The PDK used here is ASAP7 with modified .lib files: the timing, capacitance and power values were changed, while the .lef, .gds and wire RC files are unchanged. All results below are for the modified .lib, and differ from what the original PDK gives.

File: src/rtl/uart_mmio_pkg.sv
// Shared register map, status/control bit positions and access decode for uart_mmio.
// Offsets are relative to a 32-byte aligned window base.
package uart_mmio_pkg;

  localparam logic [4:0] OFS_TX_STAT = 5'h00;
  localparam logic [4:0] OFS_RX_STAT = 5'h04;
  localparam logic [4:0] OFS_TX_DATA = 5'h08;
  localparam logic [4:0] OFS_RX_DATA = 5'h0C;
  localparam logic [4:0] OFS_RX_CNT  = 5'h10;
  localparam logic [4:0] OFS_CTRL    = 5'h14;
  localparam logic [4:0] OFS_CYC     = 5'h18;

  localparam int TX_STAT_IDLE_BIT = 0;
  localparam int RX_STAT_NE_BIT   = 0;
  localparam int RX_STAT_OVR_BIT  = 1;
  localparam int CTRL_SEXT_BIT    = 0;

  typedef enum logic [3:0] {
    ACC_NONE,
    ACC_TX_STAT,
    ACC_RX_STAT,
    ACC_TX_DATA,
    ACC_RX_DATA,
    ACC_RX_CNT,
    ACC_CTRL,
    ACC_CYC,
    ACC_RSVD
  } acc_e;

  // In-window offsets with no register decode to ACC_RSVD: they read 0, writes do nothing.
  function automatic acc_e decode_acc(input logic [31:0] addr, input logic [31:0] base);
    acc_e a;
    if (addr[31:5] != base[31:5]) begin
      a = ACC_NONE;
    end else begin
      case (addr[4:0])
        OFS_TX_STAT: a = ACC_TX_STAT;
        OFS_RX_STAT: a = ACC_RX_STAT;
        OFS_TX_DATA: a = ACC_TX_DATA;
        OFS_RX_DATA: a = ACC_RX_DATA;
        OFS_RX_CNT:  a = ACC_RX_CNT;
        OFS_CTRL:    a = ACC_CTRL;
        OFS_CYC:     a = ACC_CYC;
        default:     a = ACC_RSVD;
      endcase
    end
    return a;
  endfunction

endpackage

File: src/rtl/uart_mmio_if.sv
// CPU data-memory port as seen by the UART register block.
// master = CPU MEM stage, slave = register block.
interface uart_mmio_if;

  logic [31:0] addr;
  logic        mem_rd;
  logic        mem_wr;
  logic [31:0] wdata;
  logic [31:0] rdata;
  logic        rd_valid;

  modport master (
    output addr, mem_rd, mem_wr, wdata,
    input  rdata, rd_valid
  );

  modport slave (
    input  addr, mem_rd, mem_wr, wdata,
    output rdata, rd_valid
  );

endinterface

File: src/rtl/uart_rx_fifo.sv
// Synchronous RX byte FIFO; head is combinational from storage, count/full/empty from the occupancy register.
// The caller guarantees push only when not full (or popping) and pop only when not empty.
module uart_rx_fifo #(
  parameter  int DATA_W = 8,
  parameter  int DEPTH  = 8,
  localparam int AW     = $clog2(DEPTH)
) (
  input  logic              clk,
  input  logic              reset_n,
  input  logic              push_i,
  input  logic              pop_i,
  input  logic [DATA_W-1:0] push_dat_i,
  output logic [DATA_W-1:0] head_o,
  output logic [AW:0]       count_o,
  output logic              full_o,
  output logic              empty_o
);

  localparam logic [AW:0] FULL_CNT = (AW+1)'(DEPTH);

  logic [DATA_W-1:0] mem_q [DEPTH];
  logic [AW-1:0]     wr_ptr_q, wr_ptr_d;
  logic [AW-1:0]     rd_ptr_q, rd_ptr_d;
  logic [AW:0]       count_q, count_d;

  always_comb begin
    wr_ptr_d = wr_ptr_q;
    rd_ptr_d = rd_ptr_q;
    count_d  = count_q;
    if (push_i) wr_ptr_d = wr_ptr_q + AW'(1);
    if (pop_i)  rd_ptr_d = rd_ptr_q + AW'(1);
    case ({push_i, pop_i})
      2'b10:   count_d = count_q + (AW+1)'(1);
      2'b01:   count_d = count_q - (AW+1)'(1);
      default: count_d = count_q;
    endcase
  end

  always_ff @(posedge clk or negedge reset_n) begin
    if (!reset_n) begin
      wr_ptr_q <= '0;
      rd_ptr_q <= '0;
      count_q  <= '0;
    end else begin
      wr_ptr_q <= wr_ptr_d;
      rd_ptr_q <= rd_ptr_d;
      count_q  <= count_d;
    end
  end

  // Storage needs no reset: the pointers alone define what is valid.
  always_ff @(posedge clk) begin
    if (push_i) mem_q[wr_ptr_q] <= push_dat_i;
  end

  assign head_o  = mem_q[rd_ptr_q];
  assign count_o = count_q;
  assign full_o  = (count_q == FULL_CNT);
  assign empty_o = (count_q == '0);

endmodule

File: src/rtl/uart_mmio.sv
// Memory-mapped UART register block: RX FIFO with sticky overrun, one-deep TX buffer, registered read-back.
// Optional free-running cycle counter at +0x18 when UART_CYCLE_COUNTER_EN is defined.
module uart_mmio
  import uart_mmio_pkg::*;
#(
  parameter logic [31:0] BASE_ADDR = 32'h8000_0000,
  parameter int          DATA_W    = 8,
  parameter int          RX_DEPTH  = 8
) (
  input  logic              clk,
  input  logic              reset_n,
  uart_mmio_if.slave        bus,
  output logic [DATA_W-1:0] tx_data,
  output logic              tx_valid,
  input  logic              tx_ready,
  input  logic [DATA_W-1:0] rx_data,
  input  logic              rx_valid,
  output logic              rx_ready
);

  localparam int AW = $clog2(RX_DEPTH);

  acc_e acc_rd, acc_wr;
  assign acc_rd = bus.mem_rd ? decode_acc(bus.addr, BASE_ADDR) : ACC_NONE;
  assign acc_wr = bus.mem_wr ? decode_acc(bus.addr, BASE_ADDR) : ACC_NONE;

  logic [DATA_W-1:0] fifo_head;
  logic [AW:0]       fifo_count;
  logic              fifo_full, fifo_empty;
  logic              pop, push, ovr_set;

  // A pop frees a slot in the same cycle, so a full FIFO still accepts the incoming byte.
  assign pop     = (acc_rd == ACC_RX_DATA) && !fifo_empty;
  assign push    = rx_valid && (!fifo_full || pop);
  assign ovr_set = rx_valid && !push;

  uart_rx_fifo #(
    .DATA_W (DATA_W),
    .DEPTH  (RX_DEPTH)
  ) u_rx_fifo (
    .clk        (clk),
    .reset_n    (reset_n),
    .push_i     (push),
    .pop_i      (pop),
    .push_dat_i (rx_data),
    .head_o     (fifo_head),
    .count_o    (fifo_count),
    .full_o     (fifo_full),
    .empty_o    (fifo_empty)
  );

  assign rx_ready = !fifo_full;

  logic [31:0]       rdata_q, rdata_d;
  logic              rd_valid_q, rd_valid_d;
  logic              tx_valid_q, tx_valid_d;
  logic [DATA_W-1:0] tx_data_q, tx_data_d;
  logic              ovr_q, ovr_d;
  logic              ctrl_q, ctrl_d;
  logic [31:0]       cyc_val;
  logic [31:0]       rx_ext;
  logic              tx_hs, tx_load;

  assign rx_ext = ctrl_q ? {{(32-DATA_W){fifo_head[DATA_W-1]}}, fifo_head}
                         : {{(32-DATA_W){1'b0}}, fifo_head};

  // tx_load requires an empty buffer and tx_hs a full one, so a write racing the handshake is dropped.
  assign tx_hs   = tx_valid_q && tx_ready;
  assign tx_load = (acc_wr == ACC_TX_DATA) && !tx_valid_q;

  always_comb begin
    rdata_d = '0;
    case (acc_rd)
      ACC_TX_STAT: rdata_d[TX_STAT_IDLE_BIT] = !tx_valid_q;
      ACC_RX_STAT: begin
        rdata_d[RX_STAT_NE_BIT]  = !fifo_empty;
        rdata_d[RX_STAT_OVR_BIT] = ovr_q;
      end
      ACC_RX_DATA: if (!fifo_empty) rdata_d = rx_ext;
      ACC_RX_CNT:  rdata_d = 32'(fifo_count);
      ACC_CTRL:    rdata_d[CTRL_SEXT_BIT] = ctrl_q;
      ACC_CYC:     rdata_d = cyc_val;
      default:     rdata_d = '0;
    endcase
  end

  always_comb begin
    rd_valid_d = (acc_rd != ACC_NONE);
    tx_valid_d = tx_valid_q;
    tx_data_d  = tx_data_q;
    ctrl_d     = ctrl_q;
    ovr_d      = ovr_q;
    if (tx_load) begin
      tx_valid_d = 1'b1;
      tx_data_d  = bus.wdata[DATA_W-1:0];
    end else if (tx_hs) begin
      tx_valid_d = 1'b0;
    end
    if (acc_wr == ACC_CTRL) ctrl_d = bus.wdata[CTRL_SEXT_BIT];
    // A fresh overrun beats the clear-on-read of the status register.
    if (ovr_set)                  ovr_d = 1'b1;
    else if (acc_rd == ACC_RX_STAT) ovr_d = 1'b0;
  end

  always_ff @(posedge clk or negedge reset_n) begin
    if (!reset_n) begin
      rdata_q    <= '0;
      rd_valid_q <= 1'b0;
      tx_valid_q <= 1'b0;
      tx_data_q  <= '0;
      ovr_q      <= 1'b0;
      ctrl_q     <= 1'b0;
    end else begin
      rdata_q    <= rdata_d;
      rd_valid_q <= rd_valid_d;
      tx_valid_q <= tx_valid_d;
      tx_data_q  <= tx_data_d;
      ovr_q      <= ovr_d;
      ctrl_q     <= ctrl_d;
    end
  end

`ifdef UART_CYCLE_COUNTER_EN
  logic [31:0] cyc_q, cyc_d;

  assign cyc_d = (acc_wr == ACC_CYC) ? 32'd0 : cyc_q + 32'd1;

  always_ff @(posedge clk or negedge reset_n) begin
    if (!reset_n) cyc_q <= '0;
    else          cyc_q <= cyc_d;
  end

  assign cyc_val = cyc_q;
`else
  assign cyc_val = '0;
`endif

  logic unused_wdata;
  assign unused_wdata = ^bus.wdata[31:DATA_W];

  assign bus.rdata    = rdata_q;
  assign bus.rd_valid = rd_valid_q;
  assign tx_data      = tx_data_q;
  assign tx_valid     = tx_valid_q;

endmodule

File: src/flat_wrapper.sv
// flat-port wrapper written by rule: the top's interface ports become plain ports
module uart_mmio_flat import uart_mmio_pkg::*;
#(
  parameter logic [31:0] BASE_ADDR = 32'h8000_0000,
  parameter int          DATA_W    = 8,
  parameter int          RX_DEPTH  = 8
)
  (clk, reset_n, tx_data, tx_valid, tx_ready, rx_data, rx_valid, rx_ready, bus_addr, bus_mem_rd, bus_mem_wr, bus_wdata, bus_rdata, bus_rd_valid);
  uart_mmio_if bus_i ();
  input  logic clk;
  input  logic reset_n;
  output logic [DATA_W-1:0] tx_data;
  output logic tx_valid;
  input  logic tx_ready;
  input  logic [DATA_W-1:0] rx_data;
  input  logic rx_valid;
  output logic rx_ready;
  input wire logic [$bits(bus_i.addr)-1:0] bus_addr;
  input wire logic [$bits(bus_i.mem_rd)-1:0] bus_mem_rd;
  input wire logic [$bits(bus_i.mem_wr)-1:0] bus_mem_wr;
  input wire logic [$bits(bus_i.wdata)-1:0] bus_wdata;
  output wire logic [$bits(bus_i.rdata)-1:0] bus_rdata;
  output wire logic [$bits(bus_i.rd_valid)-1:0] bus_rd_valid;
  assign bus_i.addr = bus_addr;
  assign bus_i.mem_rd = bus_mem_rd;
  assign bus_i.mem_wr = bus_mem_wr;
  assign bus_i.wdata = bus_wdata;
  assign bus_rdata = bus_i.rdata;
  assign bus_rd_valid = bus_i.rd_valid;
  uart_mmio #(.BASE_ADDR(BASE_ADDR), .DATA_W(DATA_W), .RX_DEPTH(RX_DEPTH)) u_core (.clk(clk), .reset_n(reset_n), .bus(bus_i), .tx_data(tx_data), .tx_valid(tx_valid), .tx_ready(tx_ready), .rx_data(rx_data), .rx_valid(rx_valid), .rx_ready(rx_ready));
endmodule
File: config.mk
export PLATFORM = asap7
export DESIGN_NAME = uart_mmio_flat
export DESIGN_NICKNAME = d
export VERILOG_FILES = /design/src/rtl/uart_mmio_pkg.sv /design/src/rtl/uart_mmio_if.sv /design/src/rtl/uart_rx_fifo.sv /design/src/rtl/uart_mmio.sv /design/src/flat_wrapper.sv
export SDC_FILE = /design/constraint.sdc
export NUM_CORES = 1
export LEC_CHECK = 0
export BUFFER_PORTS_ARGS = -buffer_cell BUFx2_ASAP7_75t_R
export CAP_MARGIN = 10
export CORE_MARGIN = 3
export CORE_UTILIZATION = 51
export CORNER = TC
export CTS_BUF_LIST = BUFx8_ASAP7_75t_R
export CTS_CLUSTER_DIAMETER = 10
export DETAILED_ROUTE_END_ITERATION = 7
export HOLD_SLACK_MARGIN = 15.0
export MAX_ROUTING_LAYER = M5
export PLACE_DENSITY = 0.87
export SLEW_MARGIN = 20
export SYNTH_ARGS = -nofsm -noshare
export SYNTH_HDL_FRONTEND = slang
export SYNTH_SLANG_ARGS = --single-unit
export TC_NLDM_LIB_FILES = /design/modified/asap7sc7p5t_AO_RVT_TT_nldm_211120.lib /design/modified/asap7sc7p5t_INVBUF_RVT_TT_nldm_220122.lib /design/modified/asap7sc7p5t_OA_RVT_TT_nldm_211120.lib /design/modified/asap7sc7p5t_SIMPLE_RVT_TT_nldm_211120.lib /design/modified/asap7sc7p5t_SEQ_RVT_TT_nldm_220123.lib
File: constraint.sdc
# times in ps, capacitances in fF
create_clock -name clk -period 597 [get_ports clk]
set_input_delay 119.4 -clock clk [delete_from_list [all_inputs] [get_ports clk]]
set_output_delay 119.4 -clock clk [all_outputs]
set_load 1 [all_outputs]
File: asap7_excerpts/config.mk
# From asap7/config.mk (excerpt)
# The design's config.mk overrides what is set with ?=.
export DONT_USE_CELLS          = *x1p*_ASAP7* *xp*_ASAP7*
export DONT_USE_CELLS          += SDF* ICG*
export IO_PLACER_H             ?= M4
export IO_PLACER_V             ?= M5
export PLACE_DENSITY ?= 0.60
export MIN_ROUTING_LAYER       ?= M2
export MIN_CLK_ROUTING_LAYER   ?= M4
export MAX_ROUTING_LAYER       ?= M7
File: asap7_excerpts/tech.lef
# From asap7/lef/asap7_tech_1x_201209.lef (excerpt)
LAYER M2
  TYPE ROUTING ;
  DIRECTION HORIZONTAL ;
  WIDTH 0.018 ;
  PITCH 0.045 0.036 ;
END M2
LAYER M3
  TYPE ROUTING ;
  DIRECTION VERTICAL ;
  PITCH 0.036 ;
  WIDTH 0.018 ;
END M3
LAYER M4
  TYPE ROUTING ;
  DIRECTION HORIZONTAL ;
  PITCH 0.048 ;
  WIDTH 0.024 ;
END M4
LAYER M5
  TYPE ROUTING ;
  DIRECTION VERTICAL ;
  PITCH 0.048 ;
  WIDTH 0.024 ;
END M5
LAYER M6
  TYPE ROUTING ;
  DIRECTION HORIZONTAL ;
  PITCH 0.064 ;
  WIDTH 0.032 ;
END M6
LAYER M7
  TYPE ROUTING ;
  DIRECTION VERTICAL ;
  PITCH 0.064 ;
  WIDTH 0.032 ;
  TYPE ROUTING ;
  DIRECTION VERTICAL ;
END M7
# From asap7/lef/asap7sc7p5t_28_R_1x_220121a.lef (excerpt)
SITE asap7sc7p5t
  CLASS CORE ;
  SIZE 0.054 BY 0.270 ;
END asap7sc7p5t
File: asap7_excerpts/setRC.tcl
# From asap7/setRC.tcl (excerpt)
# kohm/um and fF/um, for estimates until the routed wires are extracted.
set_layer_rc -layer M2 -resistance 4.62311E-02 -capacitance 1.84542E-01
set_layer_rc -layer M3 -resistance 3.63251E-02 -capacitance 1.53955E-01
set_layer_rc -layer M4 -resistance 2.03083E-02 -capacitance 1.89434E-01
set_layer_rc -layer M5 -resistance 1.93005E-02 -capacitance 1.71593E-01
set_layer_rc -layer M6 -resistance 1.18619E-02 -capacitance 1.76146E-01
set_layer_rc -layer M7 -resistance 1.25311E-02 -capacitance 1.47030E-01
set_wire_rc -signal -resistance 3.23151E-02 -capacitance 1.73323E-01
set_wire_rc -clock -resistance 5.13971E-02 -capacitance 1.44549E-01
File: asap7_excerpts/modified/cells.lib
/* modified .lib: these are not the original PDK's values */
/* An excerpt, not the whole library; the values are the modified ones that the flow read. Cells:
   for some kinds of gate, the type with the most total area after synthesis. Some cells of the
   worst setup path after synthesis are included. Some of that path's arcs have their delay table,
   with only the index points near the path's slews and loads. Of an arc's conditions, only those
   that set its delay on the path are kept. The other tables are samples, cut to their first index
   points. Units and nominal conditions, the same in each file, are given once. Other cells,
   attributes and tables are omitted. */
/* /design/modified/asap7sc7p5t_AO_RVT_TT_nldm_211120.lib (modified) */
library (asap7sc7p5t_AO_RVT_TT_nldm_211120) {
  delay_model : table_lookup;
  capacitive_load_unit (1,ff);
  leakage_power_unit : "1pW";
  time_unit : "1ps";
  voltage_unit : "1V";
  input_threshold_pct_fall : 50;
  input_threshold_pct_rise : 50;
  nom_voltage : 0.7;
  output_threshold_pct_fall : 50;
  output_threshold_pct_rise : 50;
  slew_lower_threshold_pct_fall : 10;
  slew_lower_threshold_pct_rise : 10;
  slew_upper_threshold_pct_fall : 90;
  slew_upper_threshold_pct_rise : 90;
  lu_table_template (delay_template_7x7_x1) {
    variable_1 : input_net_transition;
    variable_2 : total_output_net_capacitance;
  }
  cell (AO21x1_ASAP7_75t_R) {
    area : 0.08748;
    leakage_power () {
      value : 135.893;
    }
    pin (Y) {
      direction : output;
      function : "(A1 * A2) + (B)";
      max_capacitance : 46.08;
      timing () {
        related_pin : "A1";
        timing_sense : positive_unate;
        timing_type : combinational;
        cell_rise (delay_template_7x7_x1) {
          index_1 ("5, 10");
          index_2 ("0.72, 1.44");
          values ( \
            "20.6991, 24.7617", \
            "22.0744, 26.1352" \
          );
        }
      }
    }
    pin (A1) {
      direction : input;
      capacitance : 0.606067;
    }
    pin (A2) {
      direction : input;
      capacitance : 0.621322;
    }
    pin (B) {
      direction : input;
      capacitance : 0.622103;
    }
  }
}
/* /design/modified/asap7sc7p5t_INVBUF_RVT_TT_nldm_220122.lib (modified) */
library (asap7sc7p5t_INVBUF_RVT_TT_nldm_211120) {
  lu_table_template (delay_template_7x7_x1) {
    variable_1 : input_net_transition;
    variable_2 : total_output_net_capacitance;
  }
  cell (BUFx2_ASAP7_75t_R) {
    area : 0.0729;
    leakage_power () {
      value : 84.5841;
    }
    pin (Y) {
      direction : output;
      function : "A";
      max_capacitance : 92.16;
    }
    pin (A) {
      direction : input;
      capacitance : 0.550307;
    }
  }
  cell (BUFx3_ASAP7_75t_R) {
    area : 0.08748;
    pin (Y) {
      direction : output;
      function : "A";
      max_capacitance : 92.16;
      timing () {
        related_pin : "A";
        timing_sense : positive_unate;
        timing_type : combinational;
        cell_fall (delay_template_7x7_x1) {
          index_1 ("20, 40, 80");
          index_2 ("5.76, 11.52");
          values ( \
            "37.4836, 46.198", \
            "46.12, 55.0945", \
            "58.1468, 67.4283" \
          );
        }
      }
    }
    pin (A) {
      direction : input;
      capacitance : 0.648478;
    }
  }
  cell (INVx1_ASAP7_75t_R) {
    area : 0.04374;
    leakage_power () {
      value : 47.0661;
    }
    pin (Y) {
      direction : output;
      function : "!A";
      max_capacitance : 46.08;
      timing () {
        related_pin : "A";
        timing_sense : negative_unate;
        timing_type : combinational;
        cell_rise (delay_template_7x7_x1) {
          index_1 ("5, 10");
          index_2 ("0.72, 1.44, 2.88");
          values ( \
            "13.9524, 19.8793, 31.4625", \
            "17.5727, 23.4641, 34.9721" \
          );
        }
      }
    }
    pin (A) {
      direction : input;
      capacitance : 0.675722;
    }
  }
}
/* /design/modified/asap7sc7p5t_OA_RVT_TT_nldm_211120.lib (modified) */
library (asap7sc7p5t_OA_RVT_TT_nldm_211120) {
  lu_table_template (delay_template_7x7_x1) {
    variable_1 : input_net_transition;
    variable_2 : total_output_net_capacitance;
  }
  power_lut_template (power_template_7x7_x1) {
    variable_1 : input_transition_time;
    variable_2 : total_output_net_capacitance;
  }
  cell (OA21x2_ASAP7_75t_R) {
    area : 0.10206;
    leakage_power () {
      value : 97.8021;
    }
    pin (Y) {
      direction : output;
      function : "(A1 * B) + (A2 * B)";
      max_capacitance : 92.16;
      timing () {
        related_pin : "B";
        timing_sense : positive_unate;
        timing_type : combinational;
        when : "(A1 * !A2)";
        cell_rise (delay_template_7x7_x1) {
          index_1 ("40, 80");
          index_2 ("1.44, 2.88, 5.76");
          values ( \
            "58.2974, 65.6897, 78.4999", \
            "70.4315, 78.0249, 90.9788" \
          );
        }
      }
      internal_power () {
        related_pin : "B";
        when : "(!A1 * A2)";
        rise_power (power_template_7x7_x1) {
          index_1 ("5, 10, 20");
          index_2 ("1.44, 2.88, 5.76");
          values ( \
            "0.159618, 0.167331, 0.175157", \
            "0.156215, 0.163696, 0.171722", \
            "0.152369, 0.155833, 0.16455" \
          );
        }
      }
    }
    pin (A1) {
      direction : input;
      capacitance : 0.826479;
    }
    pin (A2) {
      direction : input;
      capacitance : 0.871488;
    }
    pin (B) {
      direction : input;
      capacitance : 0.853254;
    }
  }
}
/* /design/modified/asap7sc7p5t_SIMPLE_RVT_TT_nldm_211120.lib (modified) */
library (asap7sc7p5t_SIMPLE_RVT_TT_nldm_211120) {
  lu_table_template (delay_template_7x7_x1) {
    variable_1 : input_net_transition;
    variable_2 : total_output_net_capacitance;
  }
  power_lut_template (power_template_7x7_x1) {
    variable_1 : input_transition_time;
    variable_2 : total_output_net_capacitance;
  }
  cell (AND3x1_ASAP7_75t_R) {
    area : 0.08748;
    leakage_power () {
      value : 60.456;
    }
    pin (Y) {
      direction : output;
      function : "(A * B * C)";
      max_capacitance : 46.08;
      timing () {
        related_pin : "A";
        timing_sense : positive_unate;
        timing_type : combinational;
        cell_rise (delay_template_7x7_x1) {
          index_1 ("5, 10");
          index_2 ("0.72, 1.44, 2.88");
          values ( \
            "24.3126, 28.511, 35.6912", \
            "25.7509, 30.0019, 37.0995" \
          );
        }
      }
    }
    pin (A) {
      direction : input;
      capacitance : 0.642833;
    }
    pin (B) {
      direction : input;
      capacitance : 0.602786;
    }
    pin (C) {
      direction : input;
      capacitance : 0.601996;
    }
  }
  cell (FAx1_ASAP7_75t_R) {
    area : 0.20412;
    leakage_power () {
      value : 140.045;
    }
    pin (CON) {
      direction : output;
      function : "(!A * !B) + (!A * !CI) + (!B * !CI)";
      max_capacitance : 46.08;
    }
    pin (SN) {
      direction : output;
      function : "(A * B * !CI) + (A * !B * CI) + (!A * B * CI) + (!A * !B * !CI)";
      max_capacitance : 46.08;
      timing () {
        related_pin : "A";
        timing_sense : non_unate;
        timing_type : combinational;
        cell_fall (delay_template_7x7_x1) {
          index_1 ("20, 40");
          index_2 ("0.72, 1.44, 2.88");
          values ( \
            "84.2614, 111.685, 165.813", \
            "94.1834, 122.072, 176.492" \
          );
        }
      }
    }
    pin (A) {
      direction : input;
      capacitance : 2.39332;
    }
    pin (B) {
      direction : input;
      capacitance : 2.61569;
    }
    pin (CI) {
      direction : input;
      capacitance : 1.95774;
    }
  }
  cell (NAND2x1_ASAP7_75t_R) {
    area : 0.08748;
    leakage_power () {
      value : 97.622;
    }
    pin (Y) {
      direction : output;
      function : "(!A) + (!B)";
      max_capacitance : 46.08;
      timing () {
        related_pin : "A";
        timing_sense : negative_unate;
        timing_type : combinational;
        cell_rise (delay_template_7x7_x1) {
          index_1 ("80, 160");
          index_2 ("0.72, 1.44, 2.88");
          values ( \
            "46.7059, 55.756, 70.3234", \
            "64.6931, 77.0445, 96.9102" \
          );
        }
      }
      internal_power () {
        related_pin : "B";
        rise_power (power_template_7x7_x1) {
          index_1 ("5, 10");
          index_2 ("0.72, 1.44, 2.88");
          values ( \
            "0.139604, 0.145158, 0.149656", \
            "0.134112, 0.138463, 0.143496" \
          );
        }
      }
    }
    pin (A) {
      direction : input;
      capacitance : 1.02979;
    }
    pin (B) {
      direction : input;
      capacitance : 1.02994;
    }
  }
  cell (NOR2x1_ASAP7_75t_R) {
    area : 0.08748;
    leakage_power () {
      value : 72.2153;
    }
    pin (Y) {
      direction : output;
      function : "(!A * !B)";
      max_capacitance : 46.08;
      timing () {
        related_pin : "B";
        timing_sense : negative_unate;
        timing_type : combinational;
        cell_rise (delay_template_7x7_x1) {
          index_1 ("10, 20, 40, 80");
          index_2 ("1.44, 2.88");
          values ( \
            "14.6388, 21.1283", \
            "18.199, 24.8665", \
            "23.476, 32.0397", \
            "30.3117, 41.7459" \
          );
        }
      }
    }
    pin (A) {
      direction : input;
      capacitance : 1.00136;
    }
    pin (B) {
      direction : input;
      capacitance : 1.01718;
    }
  }
  cell (OR3x1_ASAP7_75t_R) {
    area : 0.08748;
    leakage_power () {
      value : 68.1627;
    }
    pin (Y) {
      direction : output;
      function : "(A) + (B) + (C)";
      max_capacitance : 46.08;
    }
    pin (A) {
      direction : input;
      capacitance : 0.763047;
    }
    pin (B) {
      direction : input;
      capacitance : 0.71345;
    }
    pin (C) {
      direction : input;
      capacitance : 0.713819;
    }
  }
  cell (OR4x1_ASAP7_75t_R) {
    area : 0.10206;
    pin (Y) {
      direction : output;
      function : "(A) + (B) + (C) + (D)";
      max_capacitance : 46.08;
      timing () {
        related_pin : "D";
        timing_sense : positive_unate;
        timing_type : combinational;
        cell_fall (delay_template_7x7_x1) {
          index_1 ("5, 10, 20");
          index_2 ("0.72, 1.44, 2.88, 5.76");
          values ( \
            "38.8744, 43.1895, 50.1843, 61.8957", \
            "39.9457, 44.2474, 51.2411, 62.9566", \
            "41.9219, 46.2458, 53.2388, 64.9468" \
          );
        }
      }
    }
    pin (A) {
      direction : input;
      capacitance : 0.769066;
    }
    pin (B) {
      direction : input;
      capacitance : 0.711893;
    }
    pin (C) {
      direction : input;
      capacitance : 0.706632;
    }
    pin (D) {
      direction : input;
      capacitance : 0.731729;
    }
  }
  cell (TIEHIx1_ASAP7_75t_R) {
    area : 0.04374;
    leakage_power () {
      value : 0.455953;
    }
    pin (H) {
      direction : output;
      function : "1";
    }
  }
  cell (XNOR2x2_ASAP7_75t_R) {
    area : 0.16038;
    leakage_power () {
      value : 160.845;
    }
    pin (Y) {
      direction : output;
      function : "(A * B) + (!A * !B)";
      max_capacitance : 92.16;
      timing () {
        related_pin : "A";
        timing_sense : positive_unate;
        timing_type : combinational;
        when : "B";
        cell_rise (delay_template_7x7_x1) {
          index_1 ("5, 10");
          index_2 ("1.44, 2.88");
          values ( \
            "28.1536, 32.9049", \
            "29.638, 34.3887" \
          );
        }
      }
    }
    pin (A) {
      direction : input;
      capacitance : 0.953202;
    }
    pin (B) {
      direction : input;
      capacitance : 0.921541;
    }
  }
}
/* /design/modified/asap7sc7p5t_SEQ_RVT_TT_nldm_220123.lib (modified) */
library (asap7sc7p5t_SEQ_RVT_TT_nldm_220123) {
  lu_table_template (delay_template_7x7) {
    variable_1 : input_net_transition;
    variable_2 : total_output_net_capacitance;
  }
  power_lut_template (passive_power_template_7x1) {
    variable_1 : input_transition_time;
  }
  cell (DFFHQNx1_ASAP7_75t_R) {
    area : 0.2916;
    leakage_power () {
      value : 121.761;
    }
    pin (QN) {
      direction : output;
      function : "IQN";
      max_capacitance : 46.08;
      timing () {
        related_pin : "CLK";
        timing_sense : non_unate;
        timing_type : rising_edge;
        cell_rise (delay_template_7x7) {
          index_1 ("5, 10");
          index_2 ("0.72, 1.44, 2.88");
          values ( \
            "52.5119, 57.9695, 66.8583", \
            "54.4447, 59.9085, 68.7991" \
          );
        }
      }
    }
    pin (CLK) {
      direction : input;
      capacitance : 0.564936;
      internal_power () {
        when : "(!D * !QN)";
        fall_power (passive_power_template_7x1) {
          index_1 ("5, 10, 20");
          values ( \
            "0.338564, 0.336539, 0.333059" \
          );
        }
      }
    }
    pin (D) {
      direction : input;
      capacitance : 0.664998;
    }
    ff (IQN,IQNN) {
      clocked_on : "CLK";
      next_state : "!D";
    }
  }
}
(results with the modified .lib)
Word level (Yosys, flattened, before mapping)
Memory sizes are Yosys's and may differ from the RTL's.
Cells that the tools add are included.
Widths: inputs -> output; s select.
{ "totals": {"ff_bits": 54, "ramBits": 64, "input_bits": 78, "output_inout_bits": 43, "elab_cells": 63, "memories": 1} }
{ "memory_table": {"columns": ["memory", "words", "word_bits", "read_ports", "rd_clocked_by_memory_dff", "write_ports", "line_no", "source"], "rows": [
  ["u_core.u_rx_fifo.mem_q", 8, 8, 1, 0, 1, "uart_rx_fifo.sv:21", "logic [DATA_W-1:0] mem_q [DEPTH];"]
]} }
{ "op_classes": {"add_sub_neg": 4, "eq_ne": 17, "muxes": 16, "n_reduce_logical": 16} }
{ "ops": {"columns": ["operator", "count"], "rows": [
  ["$mux 32", 2],
  ["$pmux 30 s2", 1],
  ["$pmux 4 s7", 1],
  ["$ne 27x27->1 const B", 1],
  ["$eq 4x3->1 const B", 4],
  ["$eq 5x5->1 const B", 3],
  ["$mux 4", 3],
  ["$eq 5x4->1 const B", 2],
  ["$eq 4x2->1 const B", 2],
  ["$pmux 4 s2", 1],
  ["$add 3x1->3 const B", 2],
  ["$mux 1", 6],
  ["$reduce_bool 2->1", 3],
  ["$eq 5x3->1 const B", 1],
  ["$logic_and 1x1->1", 5],
  ["$logic_not 5->1", 1],
  ["$pmux 1 s5", 1],
  ["$add 4x1->4 const B", 1],
  ["$eq 4x1->1 const B", 1],
  ["$eq 4x4->1 const B", 1],
  ["$logic_not 1->1", 4],
  ["$logic_not 4->1", 1],
  ["$reduce_bool 4->1", 1],
  ["$sub 4x1->4 const B", 1],
  ["other kinds (4)", 4]
]} }

Depth between registers and ports, before layout
{ "logic_depth": {"depth_word": 11, "mapped_depth": 11, "depth_no_buf": 10} }

Hierarchy
Synthesis repeated with hierarchy kept, for this count alone.
{ "unflattened": {"hier_cells": 536, "hier_area_um2": 71.034} }
{ "modules_own_cells": {"columns": ["mod", "n_inst", "cells_per_inst", "area_per_inst_um2", "seq_area_each_um2"], "rows": [
  ["uart_rx_fifo", 1, 394, 52.692, 22.453],
  ["uart_mmio", 1, 142, 18.342, 7.961]
]} }

Worst setup path after synthesis
OpenSTA, ideal clock, no wires.
{ "synth_path": {"path_kind": "input to register", "start": "input bus_addr[18]", "end": "register u_core.u_rx_fifo.count_q[1] (netlist: u_core.u_rx_fifo.count_o[1])", "setup_ps": 31.5, "arrival_time_ps": 584.7, "t_required_ps": 565.5, "slack_ps": -19.2, "stages": 9, "path_buffers": 1, "cell_sequence": "OR4x1 -> OR5x1 -> OR4x1 -> BUFx3 -> OR3x1 -> NOR2x1 -> FAx1 -> NAND2x1 -> OA21x2"} }
{ "synth_via": {"elab_chain_cells": 9, "elab_cells_between_ends": 11, "classes_between": "eq/ne (4); mux (3); reduce/logical (4)"} }
{ "synth_lines": {"columns": ["element", "line_no", "source"], "rows": [
  ["start, declared", "flat_wrapper.sv:18", "input wire logic [$bits(bus_i.addr)-1:0] bus_addr;"],
  ["$ne 27x27->1 *", "uart_mmio_pkg.sv:33", "if (addr[31:5] != base[31:5]) begin"],
  ["$mux 4 *", "uart_mmio_pkg.sv:33", null],
  ["$mux 4 *", "uart_mmio.sv:24", "assign acc_rd = bus.mem_rd ? decode_acc(bus.addr, BASE_ADDR) : ACC_NONE;"],
  ["$eq 4x3->1 *", "uart_mmio.sv:33", "assign pop = (acc_rd == ACC_RX_DATA) && !fifo_empty;"],
  ["$logic_and 1x1->1 *", "uart_mmio.sv:33", null],
  ["$logic_or 1x1->1", "uart_mmio.sv:34", "assign push = rx_valid && (!fifo_full || pop);"],
  ["$logic_and 1x1->1", "uart_mmio.sv:34", null],
  ["$eq 2x1->1 / $eq 2x2->1 (equally long branches)", "uart_rx_fifo.sv:32", "case ({push_i, pop_i})"],
  ["$pmux 4 s2 / $reduce_bool 2->1 (equally long branches)", null, null],
  ["end signal, assigned", "uart_rx_fifo.sv:47", "count_q <= count_d;"],
  ["end, declared", "uart_rx_fifo.sv:24", "logic [AW:0] count_q, count_d;"]
]} }
Every way passes the cells marked *; elsewhere a longest branch is shown, timed or not.
A chain may end at the register's enable or synchronous reset.

Worst setup path in the final report
{ "layout_path": {"start": "register u_core.u_rx_fifo.rd_ptr_q[0]", "end": "register u_core.rdata_q[30] (netlist: u_core.bus.rdata[30])"} }
{ "layout_via": {"elab_chain_cells": 4} }
{ "layout_lines": {"columns": ["element", "line_no", "source"], "rows": [
  ["start, declared", "uart_rx_fifo.sv:23", "logic [AW-1:0] rd_ptr_q, rd_ptr_d;"],
  ["start signal, assigned", "uart_rx_fifo.sv:46", "rd_ptr_q <= rd_ptr_d;"],
  ["$mem_v2 8x8", null, null],
  ["$mux 32", "uart_mmio.sv:64", "assign rx_ext = ctrl_q ? {{(32-DATA_W){fifo_head[DATA_W-1]}}, fifo_head}"],
  ["$mux 32", "uart_mmio.sv:79", "ACC_RX_DATA: if (!fifo_empty) rdata_d = rx_ext;"],
  ["$pmux 30 s2", "uart_mmio.sv:73", "case (acc_rd)"],
  ["end signal, assigned", "uart_mmio.sv:114", "rdata_q <= rdata_d;"],
  ["end, declared", "uart_mmio.sv:54", "logic [31:0] rdata_q, rdata_d;"]
]} }
No other way between the ends.

Cells and area after synthesis, for the excerpt's cell types
{ "synth_cell_usage": {"columns": ["cell", "count", "total_area_um2"], "rows": [
  ["DFFHQNx1", 64, 18.662],
  ["NAND2x1", 69, 6.036],
  ["OA21x2", 51, 5.205],
  ["AO21x1", 39, 3.412],
  ["BUFx2", 46, 3.353],
  ["NOR2x1", 36, 3.149],
  ["INVx1", 70, 3.062],
  ["XNOR2x2", 11, 1.764],
  ["OR3x1", 19, 1.662],
  ["OR4x1", 14, 1.429],
  ["AND3x1", 7, 0.612],
  ["BUFx3", 7, 0.612],
  ["FAx1", 1, 0.204],
  ["TIEHIx1", 1, 0.044],
  ["other types (17)", 110, 21.826],
  ["all cells", 545, 71.034]
]} }

Worst setup path after synthesis, arc by arc
OpenSTA, ideal clock, no wires.
{ "synth_launch": {"path_kind": "input to register", "input_arrival_ps": 119.4} }
{ "synth_arcs": {"columns": ["cell", "arc", "edge_in_out", "input_slew_ps", "fanout", "load_cap_fF", "arc_delay_ps"], "rows": [
  ["OR4x1", "D->Y", "fall->fall", 0.0, 1, 0.65, 37.4],
  ["OR5x1", "E->Y", "fall->fall", 14.4, 1, 0.73, 50.3],
  ["OR4x1", "D->Y", "fall->fall", 17.3, 3, 3.11, 53.6],
  ["BUFx3", "A->Y", "fall->fall", 32.0, 10, 9.30, 48.1],
  ["OR3x1", "A->Y", "fall->fall", 34.2, 3, 2.49, 44.0],
  ["NOR2x1", "B->Y", "fall->rise", 25.6, 1, 2.39, 24.4],
  ["FAx1", "A->SN", "rise->fall", 32.4, 1, 0.99, 100.9],
  ["NAND2x1", "A->Y", "fall->rise", 84.0, 1, 0.85, 49.3],
  ["OA21x2", "B->Y", "rise->rise", 49.8, 1, 0.67, 57.3]
]} }
{ "synth_path_end": {"arrival_time_ps": 584.7, "t_required_ps": 565.5, "slack_ps": -19.2} }

(results with the modified .lib)
==> flow_summary.yaml <==
timing:
  slew_headroom: 0.329
  finalSetupTns_ps: 0
  finalSetupViolCount: 0
  clock.fmax_ghz: 1.86
  fin_skew_ps: 4.35
  hold_ws_ps: 66.1
  hold_viol: 0
  finalCritPeriodShare: 0.901
  worst_pin_slew_ps: 215
  drv_slew: 0
  period_needed_ps: 538
  rsz0062_at_grt: "no"
place:
  io_buffers: 96
  hpwl_mm: 1.15
  globalplace.congestion: 0.604
floorplanning:
  die_area_um2: 317
  initial_core_util: 0.532
  ios: 121
  die_w_um: 17.8
  die_h_um: 17.8
  rows: 42
  coreArea_um2: 133
setup_path:
  crit_buf_inv: 1
  crit_type: "reg -> reg"
  critical-path-top-delay-family: "compound AO/OA/AOI/OAI gates"
  ff2ff_path_depth: 5
  worstPathCellList: "INVx2, OA211x2, OR3x1, OA211x2, AND2x2"
  cp.depth: 5
  cp_max_fo: 13
  cp_common_cell: "OA211x2"
  cp-start-kind: "register"
  crit_slowest_cell: "OA211x2"
  cp_slowest_stage_delay_ps: 154
  cp.arrival_ps: 610
  crit_required_ps: 669
  cp-end-kind: "register"
clock_tree:
  cts_hold_buf: 0
  h-tree-depth: 3
  ctsLongestPathBuffers: 2
  cts_resized: 1
  cts_root_buffer: "BUFx8"
  clock_sinks: 95
  clk_latency_ps: 77
  cts-buffers-inserted: 9
  clkSlewWorstSetupHoldPaths_ps: 25
  post-cts-setup-buffers: 0
  cts_tree: "built"
yosys:
  ys_types: 31
  syn_avg_cell_area_um2: 0.130
  ys_ff_latch: 95
  synth_area_um2: 71.0
  yosysWarnings: 1
  synth_area_leaders: "DFFHQNx1 (26%), DFFASRHQNx1 (17%), NAND2x1 (8.5%)"
  postSynth.topFlopCell: "DFFHQNx1"
  netlist_instances: 545
  yosys.area.top_type: "DFFHQNx1"
  synthArstFlopShare: 0.326
  synth_top_area_frac: 0.263
  seq_area_frac_synth: 0.428
pwr:
  leakage_nw: 45.6
  p_per_area_mw_per_mm2: 7710
  irDropWorstVdd_mv: 2.21
job:
  drv_cap: 0
detailed_routing:
  drt_wl_total_mm: 1.46
  drc_errors: 0
  routedWlPerCell_um: 2.01
  initialDrtViolationCount: 94
  drt_pass1_iterations: 4
  vias: 4729
  via_per_inst: 6.49
  ant_nets: 0
final_layout:
  fin_util: 0.600
  nNetsFinal: 719
  nFillCells: 633
  areaGrowthSynthToFinish_pct: 12.8
  antenna-diode-count: 0
  drive_gt1_frac: 0.380
status:
  run_status: "finished, final reports clean"
grt:
  grt_first_pass_wirelength_mm: 2.27
  grt_pass1_vias: 4510
  grt_overflow: 0
  grt_max_degree: 45
  grtUsageTotal: 0.0716
min_path:
  worstHoldPathCells: 2
  min_path_type: "in -> reg"
==> metal layers <==
metal,vias to the layer above,global-route usage,wire length (um)
M4,27,0.0274,177
M7,-,-,0
M1,1912,-,-
M5,0,0.0120,33
M6,0,-,0
M3,253,0.100,626
M2,2537,0.129,624
==> registers in the layout, indices dropped and copies added (netlist names) <==
name,count
u_core.u_rx_fifo.mem_q,64
u_core.bus.rdata,9
u_core.tx_data,8
u_core.u_rx_fifo.count_o,4
u_core.u_rx_fifo.rd_ptr_q,3
u_core.u_rx_fifo.wr_ptr_q,3
u_core.bus.rd_valid,1
u_core.ctrl_q,1
u_core.ovr_q,1
u_core.tx_valid,1
==> layout by cell type, fill, tap and decap left out, types with 3 or more instances in the layout <==
| master | instances |
|---|---|
| AND2x2 | 3 |
| INVx1 | 72 |
| DFFHQNx1 | 64 |
| NAND2x1 | 69 |
| AND3x1 | 7 |
| AND4x1 | 3 |
| BUFx3 | 16 |
| OR3x1 | 19 |
| OA21x2 | 51 |
| TIEHIx1 | 31 |
| INVx2 | 3 |
| OA211x2 | 32 |
| DFFASRHQNx1 | 31 |
| OR2x2 | 5 |
| NAND2x2 | 9 |
| BUFx2 | 96 |
| AO21x1 | 39 |
| OR5x1 | 4 |
| OAI21x1 | 4 |
| XNOR2x2 | 11 |
| OR4x1 | 14 |
| BUFx8 | 9 |
| BUFx6f | 6 |
| NOR2x1 | 36 |
==> cell usage after synthesis (4+ instances only) <==
master and number:
NAND2x2 9, OR3x1 19, OR4x1 14, DFFHQNx1 64, BUFx12f 4, DFFASRHQNx1 31
OAI21x1 4, BUFx3 7, BUFx2 46, BUFx6f 4, OA21x2 51, AO21x1 39
OR2x2 5, NAND2x1 69, XNOR2x2 11, INVx1 70, NOR2x1 36, AND3x1 7
OR5x1 4, OA211x2 32
==> layout make-up <==
| class | count | area [um^2] | area share |
|---|---|---|---|
| inverters | 70 | 3.08 | 0.0384 |
| repair buffers | 118 | 9.27 | 0.116 |
| flip-flops and latches | 95 | 30.4 | 0.379 |
| well taps | 84 | 2.45 | 0.0306 |
| clock inverters | 7 | 0.437 | 0.00546 |
| multi-input cells | 315 | 31.6 | 0.394 |
| tie cells | 31 | 1.36 | 0.0169 |
| clock buffers | 9 | 1.57 | 0.0196 |
==> logic make-up after synthesis <==
logic type / after synthesis / share of synthesized area
compound gates: 131 / 0.190
xor+xnor: 11 / 0.0248
fa+ha+maj: 1 / 0.00287
buf+inv: 134 / 0.127
flops: 95 / 0.428
other cells: 1 / 0.000616
simple gates: 172 / 0.227
==> power by group <==
part	switching (mW)	internal (mW)	total, mW	leakage, nW
Combinational	0.123	0.133	0.256	33.3
Sequential	0.0637	0.178	0.241	10.6
Clock	0.0709	0.0496	0.121	1.71
==> path summary, 6_finish.rpt <==
kind | start | to | slack (ps)
min in group asynchronous | reset_n | u_core.bus.rdata[0]$_DFF_PN0_ | 78
worst max-delay path | u_core.u_rx_fifo.rd_ptr_q[0]$_DFFE_PN0P_ | u_core.bus.rdata[30]$_DFF_PN0_ | 59
worst min register to register | u_core.tx_valid$_DFFE_PN0P_ | u_core.tx_valid$_DFFE_PN0P_ | 80
worst min-delay path | tx_ready | u_core.tx_valid$_DFFE_PN0P_ | 66
max in group asynchronous | reset_n | u_core.u_rx_fifo.wr_ptr_q[1]$_DFFE_PN0P_ | 471
worst max register to register | u_core.u_rx_fifo.rd_ptr_q[0]$_DFFE_PN0P_ | u_core.bus.rdata[30]$_DFF_PN0_ | 59
==> metrics by stage <==
step                instance area (um^2)  setup slack [ps]  std cells  power [mW]
finish                              80.1              59.0        729       0.618
global route                        80.1              40.4        729       0.642
CTS                                 80.1              62.2        729       0.620
detailed placement                  78.1             -4.71        713       0.501
global placement                    77.9              2.14        711       0.494
floorplan                           72.4             0.470        575       0.480
Power figures use the tool's default switching activity.
